--- src/rtl/mem_access_if.sv ---
// Data-memory port of the memory-access stage: a registered request and a
// one-cycle ack pulse that carries the read data.
interface mem_access_if #(
    parameter int ADDR_WIDTH = 32,
    parameter int DATA_WIDTH = 32
);
    logic                    dmem_req;
    logic                    dmem_we;
    logic [ADDR_WIDTH-1:0]   dmem_addr;
    logic [DATA_WIDTH-1:0]   dmem_wdata;
    logic [DATA_WIDTH/8-1:0] dmem_be;
    logic                    dmem_ack;
    logic [DATA_WIDTH-1:0]   dmem_rdata;

    modport master (
        output dmem_req, dmem_we, dmem_addr, dmem_wdata, dmem_be,
        input  dmem_ack, dmem_rdata
    );

    modport slave (
        input  dmem_req, dmem_we, dmem_addr, dmem_wdata, dmem_be,
        output dmem_ack, dmem_rdata
    );
endinterface

--- src/rtl/mem_access.sv ---
// minuteCore memory-access stage: runs loads/stores on the data-memory port,
// raises alignment/funct3 exceptions, and passes other instructions through.
module mem_access #(
    parameter int ADDR_WIDTH = 32,
    parameter int DATA_WIDTH = 32,
    parameter int EX_WIDTH   = 4
) (
    input  logic                  clk,
    input  logic                  reset,
    input  logic [31:0]           PC_in,
    input  logic [31:0]           instr_in,
    input  logic [4:0]            opcode_in,
    input  logic [2:0]            funct_in,
    input  logic [DATA_WIDTH-1:0] result_in,
    input  logic [ADDR_WIDTH-1:0] addr_in,
    input  logic [4:0]            rd_addr_in,
    input  logic [EX_WIDTH-1:0]   exception_in,
    input  logic                  exception_in_valid,
    input  logic                  pipeline_in_valid,
    input  logic                  nop_instr_in,
    input  logic                  flush_in,
    output logic                  stall_out,
    mem_access_if.master          dmem,
    output logic [31:0]           PC_out,
    output logic [31:0]           instr_out,
    output logic [4:0]            opcode_out,
    output logic [4:0]            rd_addr_out,
    output logic                  nop_instr_out,
    output logic [DATA_WIDTH-1:0] wb_data,
    output logic                  wb_en,
    output logic [EX_WIDTH-1:0]   exception_out,
    output logic                  exception_out_valid,
    output logic                  pipeline_out_valid
);
    localparam logic [4:0] OPC_LOAD  = 5'b00000;
    localparam logic [4:0] OPC_STORE = 5'b01000;
    localparam logic [4:0] OPC_OP    = 5'b01100;
    localparam logic [4:0] OPC_OPIMM = 5'b00100;
    localparam logic [4:0] OPC_LUI   = 5'b01101;
    localparam logic [4:0] OPC_AUIPC = 5'b00101;
    localparam logic [4:0] OPC_JAL   = 5'b11011;
    localparam logic [4:0] OPC_JALR  = 5'b11001;

    typedef enum logic {IDLE, WAIT} state_t;

    state_t        state, state_nx;
    logic          is_load, is_store, funct_legal, misaligned, qualified;
    logic          mem_go, local_exc, writes_rd;
    logic [EX_WIDTH-1:0] local_code;
    logic [2:0]    funct_q;
    logic [1:0]    addr_lo_q;
    logic          discard_q;
    logic [31:0]   lane, load_val;
    logic [3:0]    be_nx;
    logic [31:0]   wdata_nx;

    // NOTE: every always_comb output gets a default first so no path leaves it unassigned (no latch).
    always_comb begin
        is_load     = (opcode_in == OPC_LOAD);
        is_store    = (opcode_in == OPC_STORE);
        funct_legal = 1'b0;
        if (is_load)
            funct_legal = funct_in inside {3'b000, 3'b001, 3'b010, 3'b100, 3'b101};
        else if (is_store)
            funct_legal = funct_in inside {3'b000, 3'b001, 3'b010};
        misaligned  = ((funct_in[1:0] == 2'b01) && addr_in[0]) ||
                      ((funct_in[1:0] == 2'b10) && (addr_in[1:0] != 2'b00));
        qualified   = (state == IDLE) && pipeline_in_valid && !exception_in_valid &&
                      !nop_instr_in && (is_load || is_store) && !flush_in;
        mem_go      = qualified && funct_legal && !misaligned;
        local_exc   = qualified && !(funct_legal && !misaligned);
        local_code  = !funct_legal ? EX_WIDTH'(2) : (is_load ? EX_WIDTH'(4) : EX_WIDTH'(6));
        writes_rd   = opcode_in inside {OPC_OP, OPC_OPIMM, OPC_LUI, OPC_AUIPC, OPC_JAL, OPC_JALR};
        stall_out   = !reset && (mem_go || ((state == WAIT) && !dmem.dmem_ack));

        case (funct_in[1:0])
            2'b00:   begin be_nx = 4'b0001 << addr_in[1:0]; wdata_nx = {4{result_in[7:0]}};  end
            2'b01:   begin be_nx = addr_in[1] ? 4'b1100 : 4'b0011; wdata_nx = {2{result_in[15:0]}}; end
            default: begin be_nx = 4'b1111; wdata_nx = result_in; end
        endcase

        lane = dmem.dmem_rdata >> {addr_lo_q, 3'b000};
        case (funct_q)
            3'b000:  load_val = {{24{lane[7]}}, lane[7:0]};
            3'b001:  load_val = {{16{lane[15]}}, lane[15:0]};
            3'b100:  load_val = {24'b0, lane[7:0]};
            3'b101:  load_val = {16'b0, lane[15:0]};
            default: load_val = dmem.dmem_rdata;
        endcase
    end

    always_comb begin
        state_nx = state;
        case (state)
            IDLE:    if (mem_go) state_nx = WAIT;
            WAIT:    if (dmem.dmem_ack) state_nx = IDLE;
            default: state_nx = IDLE;
        endcase
    end

    // NOTE: reset is synchronous here, so it is sampled inside the clocked branch, not in the sensitivity list.
    always_ff @(posedge clk) begin
        if (reset) state <= IDLE;
        else       state <= state_nx;
    end

    // NOTE: all sequential state uses non-blocking assignments so every register sees pre-edge values.
    always_ff @(posedge clk) begin
        if (reset) begin
            dmem.dmem_req       <= 1'b0;
            dmem.dmem_we        <= 1'b0;
            dmem.dmem_addr      <= '0;
            dmem.dmem_wdata     <= '0;
            dmem.dmem_be        <= '0;
            funct_q             <= '0;
            addr_lo_q           <= '0;
            discard_q           <= 1'b0;
            PC_out              <= '0;
            instr_out           <= '0;
            opcode_out          <= '0;
            rd_addr_out         <= '0;
            nop_instr_out       <= 1'b0;
            wb_data             <= '0;
            wb_en               <= 1'b0;
            exception_out       <= '0;
            exception_out_valid <= 1'b0;
            pipeline_out_valid  <= 1'b0;
        end else if (state == IDLE) begin
            if (mem_go) begin
                dmem.dmem_req       <= 1'b1;
                dmem.dmem_we        <= is_store;
                dmem.dmem_addr      <= {addr_in[ADDR_WIDTH-1:2], 2'b00};
                dmem.dmem_wdata     <= wdata_nx;
                dmem.dmem_be        <= be_nx;
                funct_q             <= funct_in;
                addr_lo_q           <= addr_in[1:0];
                discard_q           <= 1'b0;
                PC_out              <= PC_in;
                instr_out           <= instr_in;
                opcode_out          <= opcode_in;
                rd_addr_out         <= rd_addr_in;
                nop_instr_out       <= 1'b0;
                exception_out       <= '0;
                exception_out_valid <= 1'b0;
                pipeline_out_valid  <= 1'b0;
            end else if (pipeline_in_valid && !flush_in) begin
                PC_out              <= PC_in;
                instr_out           <= instr_in;
                opcode_out          <= opcode_in;
                rd_addr_out         <= rd_addr_in;
                nop_instr_out       <= nop_instr_in;
                wb_data             <= result_in;
                wb_en               <= !local_exc && !exception_in_valid && !nop_instr_in &&
                                       writes_rd && (rd_addr_in != 5'd0);
                exception_out       <= local_exc ? local_code : exception_in;
                exception_out_valid <= local_exc || exception_in_valid;
                pipeline_out_valid  <= 1'b1;
            end else begin
                pipeline_out_valid  <= 1'b0;
            end
        end else begin
            if (flush_in) discard_q <= 1'b1;
            pipeline_out_valid <= 1'b0;
            if (dmem.dmem_ack) begin
                dmem.dmem_req <= 1'b0;
                // A flushed transaction still completes on the bus; only its result is dropped.
                if (!(discard_q || flush_in)) begin
                    pipeline_out_valid <= 1'b1;
                    wb_data            <= dmem.dmem_we ? '0 : load_val;
                    wb_en              <= !dmem.dmem_we && (rd_addr_out != 5'd0);
                end
            end
        end
    end
endmodule

--- src/flat_wrapper.sv ---
// flat-port wrapper written by rule: the top's interface ports become plain ports
module mem_access_flat 
#(
    parameter int ADDR_WIDTH = 32,
    parameter int DATA_WIDTH = 32,
    parameter int EX_WIDTH   = 4
)
  (clk, reset, PC_in, instr_in, opcode_in, funct_in, result_in, addr_in, rd_addr_in, exception_in, exception_in_valid, pipeline_in_valid, nop_instr_in, flush_in, stall_out, PC_out, instr_out, opcode_out, rd_addr_out, nop_instr_out, wb_data, wb_en, exception_out, exception_out_valid, pipeline_out_valid, dmem_dmem_req, dmem_dmem_we, dmem_dmem_addr, dmem_dmem_wdata, dmem_dmem_be, dmem_dmem_ack, dmem_dmem_rdata);
  mem_access_if #(.ADDR_WIDTH(ADDR_WIDTH), .DATA_WIDTH(DATA_WIDTH)) dmem_i ();
  input  logic clk;
  input  logic reset;
  input  logic [31:0] PC_in;
  input  logic [31:0] instr_in;
  input  logic [4:0] opcode_in;
  input  logic [2:0] funct_in;
  input  logic [DATA_WIDTH-1:0] result_in;
  input  logic [ADDR_WIDTH-1:0] addr_in;
  input  logic [4:0] rd_addr_in;
  input  logic [EX_WIDTH-1:0] exception_in;
  input  logic exception_in_valid;
  input  logic pipeline_in_valid;
  input  logic nop_instr_in;
  input  logic flush_in;
  output logic stall_out;
  output logic [31:0] PC_out;
  output logic [31:0] instr_out;
  output logic [4:0] opcode_out;
  output logic [4:0] rd_addr_out;
  output logic nop_instr_out;
  output logic [DATA_WIDTH-1:0] wb_data;
  output logic wb_en;
  output logic [EX_WIDTH-1:0] exception_out;
  output logic exception_out_valid;
  output logic pipeline_out_valid;
  output wire logic [$bits(dmem_i.dmem_req)-1:0] dmem_dmem_req;
  output wire logic [$bits(dmem_i.dmem_we)-1:0] dmem_dmem_we;
  output wire logic [$bits(dmem_i.dmem_addr)-1:0] dmem_dmem_addr;
  output wire logic [$bits(dmem_i.dmem_wdata)-1:0] dmem_dmem_wdata;
  output wire logic [$bits(dmem_i.dmem_be)-1:0] dmem_dmem_be;
  input wire logic [$bits(dmem_i.dmem_ack)-1:0] dmem_dmem_ack;
  input wire logic [$bits(dmem_i.dmem_rdata)-1:0] dmem_dmem_rdata;
  assign dmem_dmem_req = dmem_i.dmem_req;
  assign dmem_dmem_we = dmem_i.dmem_we;
  assign dmem_dmem_addr = dmem_i.dmem_addr;
  assign dmem_dmem_wdata = dmem_i.dmem_wdata;
  assign dmem_dmem_be = dmem_i.dmem_be;
  assign dmem_i.dmem_ack = dmem_dmem_ack;
  assign dmem_i.dmem_rdata = dmem_dmem_rdata;
  mem_access #(.ADDR_WIDTH(ADDR_WIDTH), .DATA_WIDTH(DATA_WIDTH), .EX_WIDTH(EX_WIDTH)) u_core (.clk(clk), .reset(reset), .PC_in(PC_in), .instr_in(instr_in), .opcode_in(opcode_in), .funct_in(funct_in), .result_in(result_in), .addr_in(addr_in), .rd_addr_in(rd_addr_in), .exception_in(exception_in), .exception_in_valid(exception_in_valid), .pipeline_in_valid(pipeline_in_valid), .nop_instr_in(nop_instr_in), .flush_in(flush_in), .stall_out(stall_out), .dmem(dmem_i), .PC_out(PC_out), .instr_out(instr_out), .opcode_out(opcode_out), .rd_addr_out(rd_addr_out), .nop_instr_out(nop_instr_out), .wb_data(wb_data), .wb_en(wb_en), .exception_out(exception_out), .exception_out_valid(exception_out_valid), .pipeline_out_valid(pipeline_out_valid));
endmodule
--- config.mk ---
export PLATFORM = ihp-sg13g2
export DESIGN_NAME = mem_access_flat
export DESIGN_NICKNAME = d
export VERILOG_FILES = /design/src/rtl/mem_access_if.sv /design/src/rtl/mem_access.sv /design/src/flat_wrapper.sv
export SDC_FILE = /design/constraint.sdc
export NUM_CORES = 1
export LEC_CHECK = 0
export ABC_CLOCK_PERIOD_IN_PS = 3540
export BUFFER_PORTS_ARGS = -buffer_cell sg13g2_buf_4
export CORE_MARGIN = 30
export CORE_UTILIZATION = 55
export CTS_CLUSTER_DIAMETER = 100
export DETAILED_ROUTE_END_ITERATION = 12
export HOLD_SLACK_MARGIN = 0.15
export MAX_ROUTING_LAYER = Metal4
export PLACE_DENSITY_LB_ADDON = 0.08
export SETUP_SLACK_MARGIN = 0.15
export SYNTH_ARGS = -nofsm -noshare
export SYNTH_HDL_FRONTEND = slang
export SYNTH_SLANG_ARGS = --single-unit
export TNS_END_PERCENT = 20
--- constraint.sdc ---
create_clock -name clk -period 3.54 [get_ports clk]
set_input_delay 0.708 -clock clk [delete_from_list [all_inputs] [get_ports clk]]
set_output_delay 0.708 -clock clk [all_outputs]
set_load 0.01 [all_outputs]
### Word level (Yosys, flattened, before mapping)

Index checks and enable logic that the tools add are counted.

| operators by class | value |
|---|---|
| add/subtract/negate cells | 0 |
| $mul | 0 |
| divide/modulo/power cells | 0 |
| order comparisons | 0 |
| eq/ne operators | 20 |
| shift-type cells | 2 |
| mux-type cells | 48 |
| bitwise operators | 1 |
| reductions and logical operators | 51 |

Operators with widths:

| operator | number |
|---|---|
| two-way mux 32 bit | 10 |
| one-hot mux 32 bit (4 select lines) | 1 |
| one-hot mux 32 bit (2 select lines) | 1 |
| >> shifter 32 x 5 -> 16 bit | 1 |
| two-way mux 1 bit | 24 |
| two-way mux 4 bit | 5 |
| two-way mux 5 bit | 4 |
| logical AND 1 bit | 19 |
| equality test 5 x 4 -> 1 bit, second input constant | 3 |
| nonzero test 5 bit | 3 |
| equality test 3 bit, second input constant | 4 |
| equality test 5 x 3 -> 1 bit, second input constant | 2 |
| equality test 5 bit, second input constant | 2 |
| logical NOT 1 bit | 9 |
| one-hot mux 4 bit (2 select lines) | 1 |
| AND reduction 2 bit | 4 |
| nonzero test 2 bit | 4 |
| equality test 3 x 1 -> 1 bit, second input constant | 2 |
| logical NOT 3 bit | 2 |
| inequality test 2 bit, second input constant | 3 |
| nonzero test 6 bit | 1 |
| logical NOT 5 bit | 1 |
| logical OR 1 bit | 5 |
| AND reduction 4 bit | 1 |
| 10 further kinds | 10 |

| storage, ports and cells | value |
|---|---|
| bits in registers | 189 |
| latch bits | 0 |
| memory bits (writable) | 0 |
| memory bits (read-only) | 0 |
| output and inout port bits | 185 |
| memories kept | 0 |

### Logic depth before layout (Yosys ltp)

Gate-level depths: netlist of the first run.

| depth | value |
|---|---|
| depth after elaboration | 15 |
| gate-level depth with buffers | 9 |
| depth with buffers taken out | 5 |

### Worst setup path before layout of the first run

No wires, ideal clock.

| timing | value |
|---|---|
| path kind | input to output |
| start point | input port opcode_in[3] |
| end point | output port stall_out |
| arrival time | 1.564 ns |
| path slack | 1.268 ns |
| cell stages on the path | 7 |
| path buffers | 3 |
| cell sequence | buf_1 a221oi_1 nor2_1 or3_1 buf_2 buf_2 a21oi_1 |

| between the ends | value |
|---|---|
| cells in the longest elaborated chain, start to end | 8 |
| elaborated cells between the ends (all ways) | 11 |
| classes of those cells | eq/ne (1); mux (2); reduce/logical (8) |

Ends and longest elaborated chain:

| what | line | RTL |
|---|---|---|
| start: declaration | flat_wrapper.sv:14 | `input logic [4:0] opcode_in;` |
| equality test 5 x 4 -> 1 bit or logical NOT 5 bit (tied branches) | mem_access.sv:60, mem_access.sv:59 |  |
| logical OR 1 bit | mem_access.sv:69 | `!nop_instr_in && (is_load \|\| is_store) && !flush_in;` |
| logical AND 1 bit (2 in a row) | mem_access.sv:69 |  |
| logical AND 1 bit * (2 in a row) | mem_access.sv:70 | `mem_go = qualified && funct_legal && !misaligned;` |
| logical OR 1 bit * | mem_access.sv:74 | `stall_out = !reset && (mem_go \|\| ((state == WAIT) && !dmem.dmem_ack));` |
| logical AND 1 bit * | mem_access.sv:74 |  |
| end: declaration | flat_wrapper.sv:24 | `output logic stall_out;` |

Every way passes the cells marked *; elsewhere a longest branch is shown, timed or not.

### Worst setup path after layout of the first run

| timing | value |
|---|---|
| start point | input port opcode_in[4] |
| end point | output port stall_out |

Same word-level chain as after synthesis.

==> out/metrics.yaml, run 1 <==
grt_max_degree: 17
dp_hpwl_mm: 43.3
drv_slew: 0
grt-ovfl-total: 0
viasPerCell: 5.48
powerDensity_nw_per_um2: 218
cts_made_buffers: 49
ctsHtreeMaxLevel: 5
period_share_pct: 68.8
status: "finished with violations"
crit_type: "input port to output port"
power.internal_w: 0.00456
synth_seq_cells: 189
antenna_left: 0
power.share.combinational_pct: 8.4
swShare_pct: 16.7
yosys_warnings: 1
critPathCaptureType: "output port"
die_y_um: 235
finalHoldViolCount: 0
synth_comb_area_leader: "simple AND/OR/NAND/NOR gates"
slew_headroom_pct: 81.4
setup_violations: 0
drive_gt1_share_pct: 25.3
fp.dieW_um: 235
drtIter0Drc: 580
post-route-drc-count: 0
yosys.area_share.simple_pct: 22.1
wl_mm: 51.2
dieArea_sq_um: 55400
tns_ns: 0
seq_power_share_pct: 55.0
cp_slowest_stage_delay_ns: 0.30
hold_path.class: "register to register"
p_leak_nw: 543
power_w: 0.00547
synth.distinct_cells: 32
post-cts-setup-buffers: 0
cts_tree: "built"
pwr-share-clk_pct: 36.7
portBuffers: 366
cp_cell_sequence: "buf_4 -> nor4_2 -> nand2_2 -> or3_1 -> a21oi_1 -> buf_4"
drv_fanout: 1
synthCells: 1040
place_congestion: 0.746
clk_latency_ns: 0.37
slowest_stage: "nor4_2"
syn_avg_cell_area_sq_um: 16.3
synthesis.area_sq_um: 16900
synth_compound_area_share_pct: 13.5
syn_to_final_growth_pct: 48.6
setup_slack_ns: 1.10
grt_setup_unrepaired: "false"
routed-via-count: 9118
io-pin-count: 369
synthMuxAreaShare_pct: 4.09
grt_pass1_wl_mm: 74.6
dpl_worst_slack_ns: 1.07
hold_slack_ns: 0.294
clock_skew_ns: 0.00508
n_tap_cell: 0
core-area_sq_um: 30400
cp_max_fo: 7
cp-start-kind: "input port"
peakVddDrop_mv: 6.09
clock-root-buffer: "buf_8"
synth-main-ff-cell: "dfrbpq_1"
drv_cap: 0
worstMarginPinSlew_ns: 0.467
antenna_cells: 0
path_clk_slew_ns: 0.03
synthXorXnorAreaFrac_pct: 0
fmax_mhz: 410
rows: 46
cp.arrival_ns: 1.73
crit_required_ns: 2.83
seq_area_frac_synth_pct: 54.7
p_switching_w: 0.000913
cts_repair_resize_count: 0
initial_core_util_pct: 55.7
wire_per_inst_um: 30.7
grt_usage_pct: 16.8
cts_hold_buf: 0
clockBufferDepth: 3
violations: "max-fanout violations"
fin_nets: 1848
period_minus_slack_ns: 2.44
grt_pass1_vias: 9689
cpMostUsedCell: "buf_4"
dr.pass1.iters: 5
cts.sinks: 189
antenna_found_initial: 0
-- critical path, delay by kind of cell --
kind	cells	cell delay (ns)
and+or+nand+nor	3	0.73
buffers and inverters	2	0.19
AOI/OAI and AO/OA	1	0.10
-- cell usage after synthesis, types with 3 or more instances --
cell type,instances,area share (%)
nor3_1,42,2.3
dfrbpq_1,189,55
buf_2,21,1.1
buf_8,3,0.42
buf_1,68,2.9
buf_4,3,0.26
nand2_1,264,11
mux2_1,36,3.9
a21oi_1,157,8.4
nand3_1,16,0.86
and2_1,11,0.59
a21o_1,9,0.68
nor4_1,11,0.71
a22oi_1,19,1.2
nor2b_1,27,1.4
nand2b_1,24,1.3
nand3b_1,8,0.60
or2_1,4,0.21
nor2_1,49,2.1
inv_1,24,0.77
o21ai_1,15,0.80
a221oi_1,28,2.4
-- metal layers --
| metal | track usage, % | part of all wire [%] | routed length, um | vias up |
|---|---|---|---|---|
| Metal3 | 20.1 | 47 | 23900 | 220 |
| Metal4 | 0.569 | 4.0 | 2050 | 0 |
| Metal1 | - | - | - | 4723 |
| Metal2 | 28.7 | 49 | 25200 | 4175 |
| Metal5 | - | 0 | 0 | - |
-- worst paths after layout --
check                                startpoint                              to  slack (ns)  cells after the start
setup reg to reg        u_core.state$_SDFF_PP0_  u_core.PC_out[17]$_SDFFE_PP0P_        1.70                      9
setup / recovery                   opcode_in[4]                       stall_out        1.10                      6
hold reg to reg   u_core.discard_q$_SDFFE_PP0P_   u_core.discard_q$_SDFFE_PP0P_        0.29                      2
hold / removal    u_core.discard_q$_SDFFE_PP0P_   u_core.discard_q$_SDFFE_PP0P_        0.29                      2
-- flip-flops by register name (all words and copies together) (netlist names), 5 cells and up --
| register | flops |
|---|---|
| u_core.rd_addr_out | 5 |
| u_core.instr_out | 32 |
| u_core.opcode_out | 5 |
| u_core.wb_data | 32 |
| u_core.dmem.dmem_wdata | 32 |
| u_core.PC_out | 32 |
| u_core.dmem.dmem_addr | 30 |
-- layout make-up --
| cell class | instances | area [sq um] |
|---|---|---|
| multi-input combinational | 730 | 6720 |
| clock inverter | 3 | 16.3 |
| timing repair buffer | 479 | 6140 |
| inverter | 24 | 131 |
| sequential | 189 | 9260 |
| clock buffer | 49 | 1500 |
| fill | 1169 | 5230 |
| tie | 191 | 1390 |
-- cell usage in the layout (no fill, tap or decap), types with 33 or more instances in the layout --
master	netlist	routed
buf_8	3	33
nor3_1	42	42
mux2_1	36	36
buf_4	3	366
dfrbpq_1	189	189
nor2_1	49	49
nand2_1	264	264
tiehi	1	189
a21oi_1	157	157
buf_1	68	111
-- metrics by stage --
stage / util (%) / instance area [sq um] / std cells
2_1_floorplan: - / 18300 / 1229
3_3_place_gp: 77.8 / 23600 / 1613
3_5_place_dp: 77.8 / 23600 / 1613
4_1_cts: 82.8 / 25200 / 1665
5_1_grt: 82.8 / 25200 / 1665
6_report: 82.8 / 25200 / 1665
-- power groups by stage --
stage / Sequential, W / Combinational (W) / Clock (W)
after floorplan: 0.00304 / 0.000169 / 0
after global placement: 0.00303 / 0.000442 / 0
after detailed placement: 0.00303 / 0.000450 / 0
after CTS: 0.00301 / 0.000453 / 0.00202
after global routing: 0.00301 / 0.000497 / 0.00211
final: 0.00301 / 0.000457 / 0.00201
-- kinds of logic (layout without fill, tap and decap cells) --
| logic type | Yosys count | count (layout) |
|---|---|---|
| muxes | 37 | 37 |
| DFF | 189 | 189 |
| and+or+nand+nor | 465 | 465 |
| buffers and inverters | 119 | 555 |
| AOI/OAI and AO/OA | 228 | 228 |
| other | 2 | 191 |
Power figures use the tool's default switching activity.
==> inputs of run 2 (changes only) <==
Settings changed: ABC_AREA from default to 1, ABC_CLOCK_PERIOD_IN_PS 3540 to 2400, CORE_UTILIZATION 55 to 52.
Clock period 3.54 ns to 2.4 ns, I/O delays scaled along.
==> run 2 against run 1 <==
The flow still finishes with violations (max-fanout violations). First-iteration DRC count increased by 1.4%. Critical path depth increased by 3. Combinational power increased by 57%. Sequential cell count unchanged. Register-to-register slack got worse by 1.0 ns. Critical path type unchanged. Largest cell class unchanged. Largest power group unchanged.
==> out/metrics.yaml, run 2 <==
powerDensity_nw_per_um2: 314  # +44%
pwr-share-clk_pct: 36.7  # about the same
grt-ovfl-total: 0  # unchanged
fmax_mhz: 509
synth_area_leader_cell: "dfrbpq_1"
seq_area_sq_um: 9260  # unchanged
cp.arrival_ns: 1.48  # -0.25 ns
antenna_left: 0  # unchanged
fp.dieW_um: 246  # +4.4%
die_y_um: 246  # +4.4%
cp_max_fo: 6  # -1
route.metal3.wl_mm: 25.7  # +7.4%
drv_fanout: 1  # unchanged
routed-via-count: 9872  # +8.3%
power_w: 0.00816  # +49%
synth_area_leaders: "dfrbpq_1 52%, a21oi_1 9.4%, o21ai_1 7.4%, nand2_1 5.5%, inv_1 4.3%"
synth-main-ff-cell: "dfrbpq_1"
grt_pass1_wl_mm: 77.4  # +3.7%
yosys_warnings: 1  # unchanged
fin_nets: 1999  # +8.2%
dpl.cell_count: 1764  # +9.4%
wl_metal2_mm: 26.1  # +3.6%
p_leak_nw: 733  # +35%
r2r-start: "u_core.addr_lo_q[0]$_SDFFE_PP0P_"
cts_made_buffers: 49  # unchanged
synth_common_cells: "189 x dfrbpq_1, 186 x a21oi_1, 147 x o21ai_1, 141 x inv_1, 137 x nand2_1"
routed.top_layer: "Metal4"
path_clk_slew_ns: 0.03  # about the same
synthCells: 1177  # +13%
ctsHtreeMaxLevel: 5  # unchanged
p_switching_w: 0.00141  # +55%
final_area_sq_um: 26000  # +3.3%
syn_to_final_growth_pct: 44.9
reg2reg_depth: 12  # +3
clk_latency_ns: 0.37  # about the same
tns_ns: 0  # unchanged
dieArea_sq_um: 60400  # +9.0%
post-route-drc-count: 0  # unchanged
worstMarginPinSlew_ns: 0.389  # -0.0777 ns
synth_comb_area_leader: "simple AND/OR/NAND/NOR gates"
grt_pass1_vias: 10000  # +3.4%
period_minus_slack_ns: 1.96
antenna_found_initial: 0  # unchanged
post-cts-setup-buffers: 0  # unchanged
setup_violations: 0  # unchanged
synth.distinct_cells: 32  # unchanged
seq_area_frac_synth_pct: 51.6  # -3.1 points
dp_hpwl_mm: 45.3  # +4.7%
critPathCaptureType: "output port"
drv_slew: 0  # unchanged
cp-start-kind: "input port"
rows: 49  # +6.5%
wl_mm: 53.5  # +4.6%
r2r_slack_ns: 0.69  # -1.01 ns
worstHoldStart: "dmem_dmem_ack"
seq_power_share_pct: 54.5  # -0.5 points
slew_headroom_pct: 84.5  # +3.1 points
finalHoldViolCount: 0  # unchanged
hold_path.class: "input port to register"
drive_gt1_share_pct: 27.1  # +1.8 points
antenna_cells: 0  # unchanged
clockBufferDepth: 3  # unchanged
fin_cells: 1816  # +9.1%
cts_hold_buf: 0  # unchanged
synthXorXnorAreaFrac_pct: 0  # unchanged
synth_seq_cells: 189  # unchanged
dr.pass1.iters: 5  # unchanged
synth_compound_area_share_pct: 18.6  # +5.1 points
power.internal_w: 0.00675  # +48%
cts.sinks: 189  # unchanged
synthesis.area_sq_um: 17900  # +6.0%
hold_path_end: "u_core.dmem.dmem_req$_SDFFE_PP0P_"
hold_depth: 2  # unchanged
power.share.combinational_pct: 8.8  # +0.4 points
status: "finished with violations"
violations: "max-fanout violations"
synthMuxAreaShare_pct: 0.101  # -4.0 points
multi_input_area_sq_um: 6790  # +1.1%
core-area_sq_um: 34300  # +13%
cts_repair_resize_count: 0  # unchanged
drv_cap: 0  # unchanged
initial_core_util_pct: 52.3  # -3.4 points
crit_type: "input port to output port"
grt_max_degree: 17  # unchanged
place_congestion: 0.787  # +5.6%
clock_skew_ns: 0.0118  # +0.00672 ns
synth.most_common_cell: "dfrbpq_1"
swShare_pct: 17.3  # +0.64 points
n_tap_cell: 0  # unchanged
portBuffers: 366  # unchanged
postPlaceCellArea_sq_um: 24500  # +3.5%
io-pin-count: 369  # unchanged
viasPerCell: 5.44  # -0.73%
peakVddDrop_mv: 23.5  # +290%
grt_usage_pct: 15.8  # -0.96 points
crit_required_ns: 1.92  # -0.91 ns
clock-root-buffer: "buf_8"
period_share_pct: 81.8
nFillCells: 1540  # +32%
drtIter0Drc: 588  # +1.4%
wire_per_inst_um: 29.5  # -4.1%
r2r-end: "u_core.wb_data[16]$_SDFFE_PP0P_"
synth_top_area_share_pct: 51.6  # -3.1 points
syn_avg_cell_area_sq_um: 15.2  # -6.3%
grt_setup_unrepaired: "false"
yosys.area_share.simple_pct: 19.2  # -2.9 points
cts_tree: "built"
mostFrequentLayoutCells: "366 x buf_4, 189 x dfrbpq_1, 189 x tiehi"
wl_metal4_mm: 1.75  # -15%
final_common_cell: "buf_4"
-- run 2: cells by family (layout without fill, tap and decap cells) --
group / after synthesis / count (layout)
AND/OR/NAND/NOR: 392 / 392
AO/OA/AOI/OAI: 359 / 359
buffers and inverters: 234 / 684
flip-flops: 189 / 189
other: 2 / 191
multiplexers: 1 / 1
-- run 2: metrics by stage --
step                      setup WS, ns  hold slack, ns  util, %
after floorplan                  0.607           0.268        -
after global placement           0.456           0.277     71.3
after detailed placement         0.407           0.281     71.3
after global routing             0.375           0.263     75.7
final                            0.437           0.284     75.7
after CTS                        0.454           0.270     75.7
-- run 2: worst max path at each step --
stage                                       start                                endpoint  cells past startpoint
final                                opcode_in[4]                               stall_out                      9
after detailed placement             opcode_in[4]  u_core.dmem.dmem_addr[18]$_SDFFE_PP0P_                     12
after CTS                            opcode_in[4]                               stall_out                      9
after global routing      u_core.state$_SDFF_PP0_                               stall_out                      7
after floorplan                      opcode_in[0]                               stall_out                     11
after global placement               opcode_in[4]  u_core.dmem.dmem_addr[18]$_SDFFE_PP0P_                     12
-- run 2: layout make-up --
type	instances	share of cell area (%)
repair buffers	486	23.8
flip-flops and latches	189	35.6
tie cells	191	5.34
clock inverters	3	0.0629
clock buffers	49	5.79
multi-input cells	752	26.2
inverters	146	3.19
-- run 2: routing by layer --
metal | up-vias | track usage [%]
Metal1 | 5084 | -
Metal2 | 4501 | 26.7
Metal3 | 287 | 19.4
Metal4 | 0 | 0.369
Metal5 | - | -
-- run 2: power groups by stage --
stage	clock (W)	sequential, W	combinational [W]
after CTS	0.00301	0.00445	0.000713
after detailed placement	0	0.00448	0.000708
after global placement	0	0.00448	0.000697
after global routing	0.00314	0.00445	0.000782
final	0.00300	0.00445	0.000719
after floorplan	0	0.00450	0.000276
-- run 2: worst max-delay path, cell delays in order --
cell and delay, ns:
buf_4 0.06, nor2_2 0.08, and2_1 0.19, nand2_1 0.09
nor2_2 0.07, nand2_1 0.12, buf_1 0.16, a21oi_1 0.10
buf_4 0.13
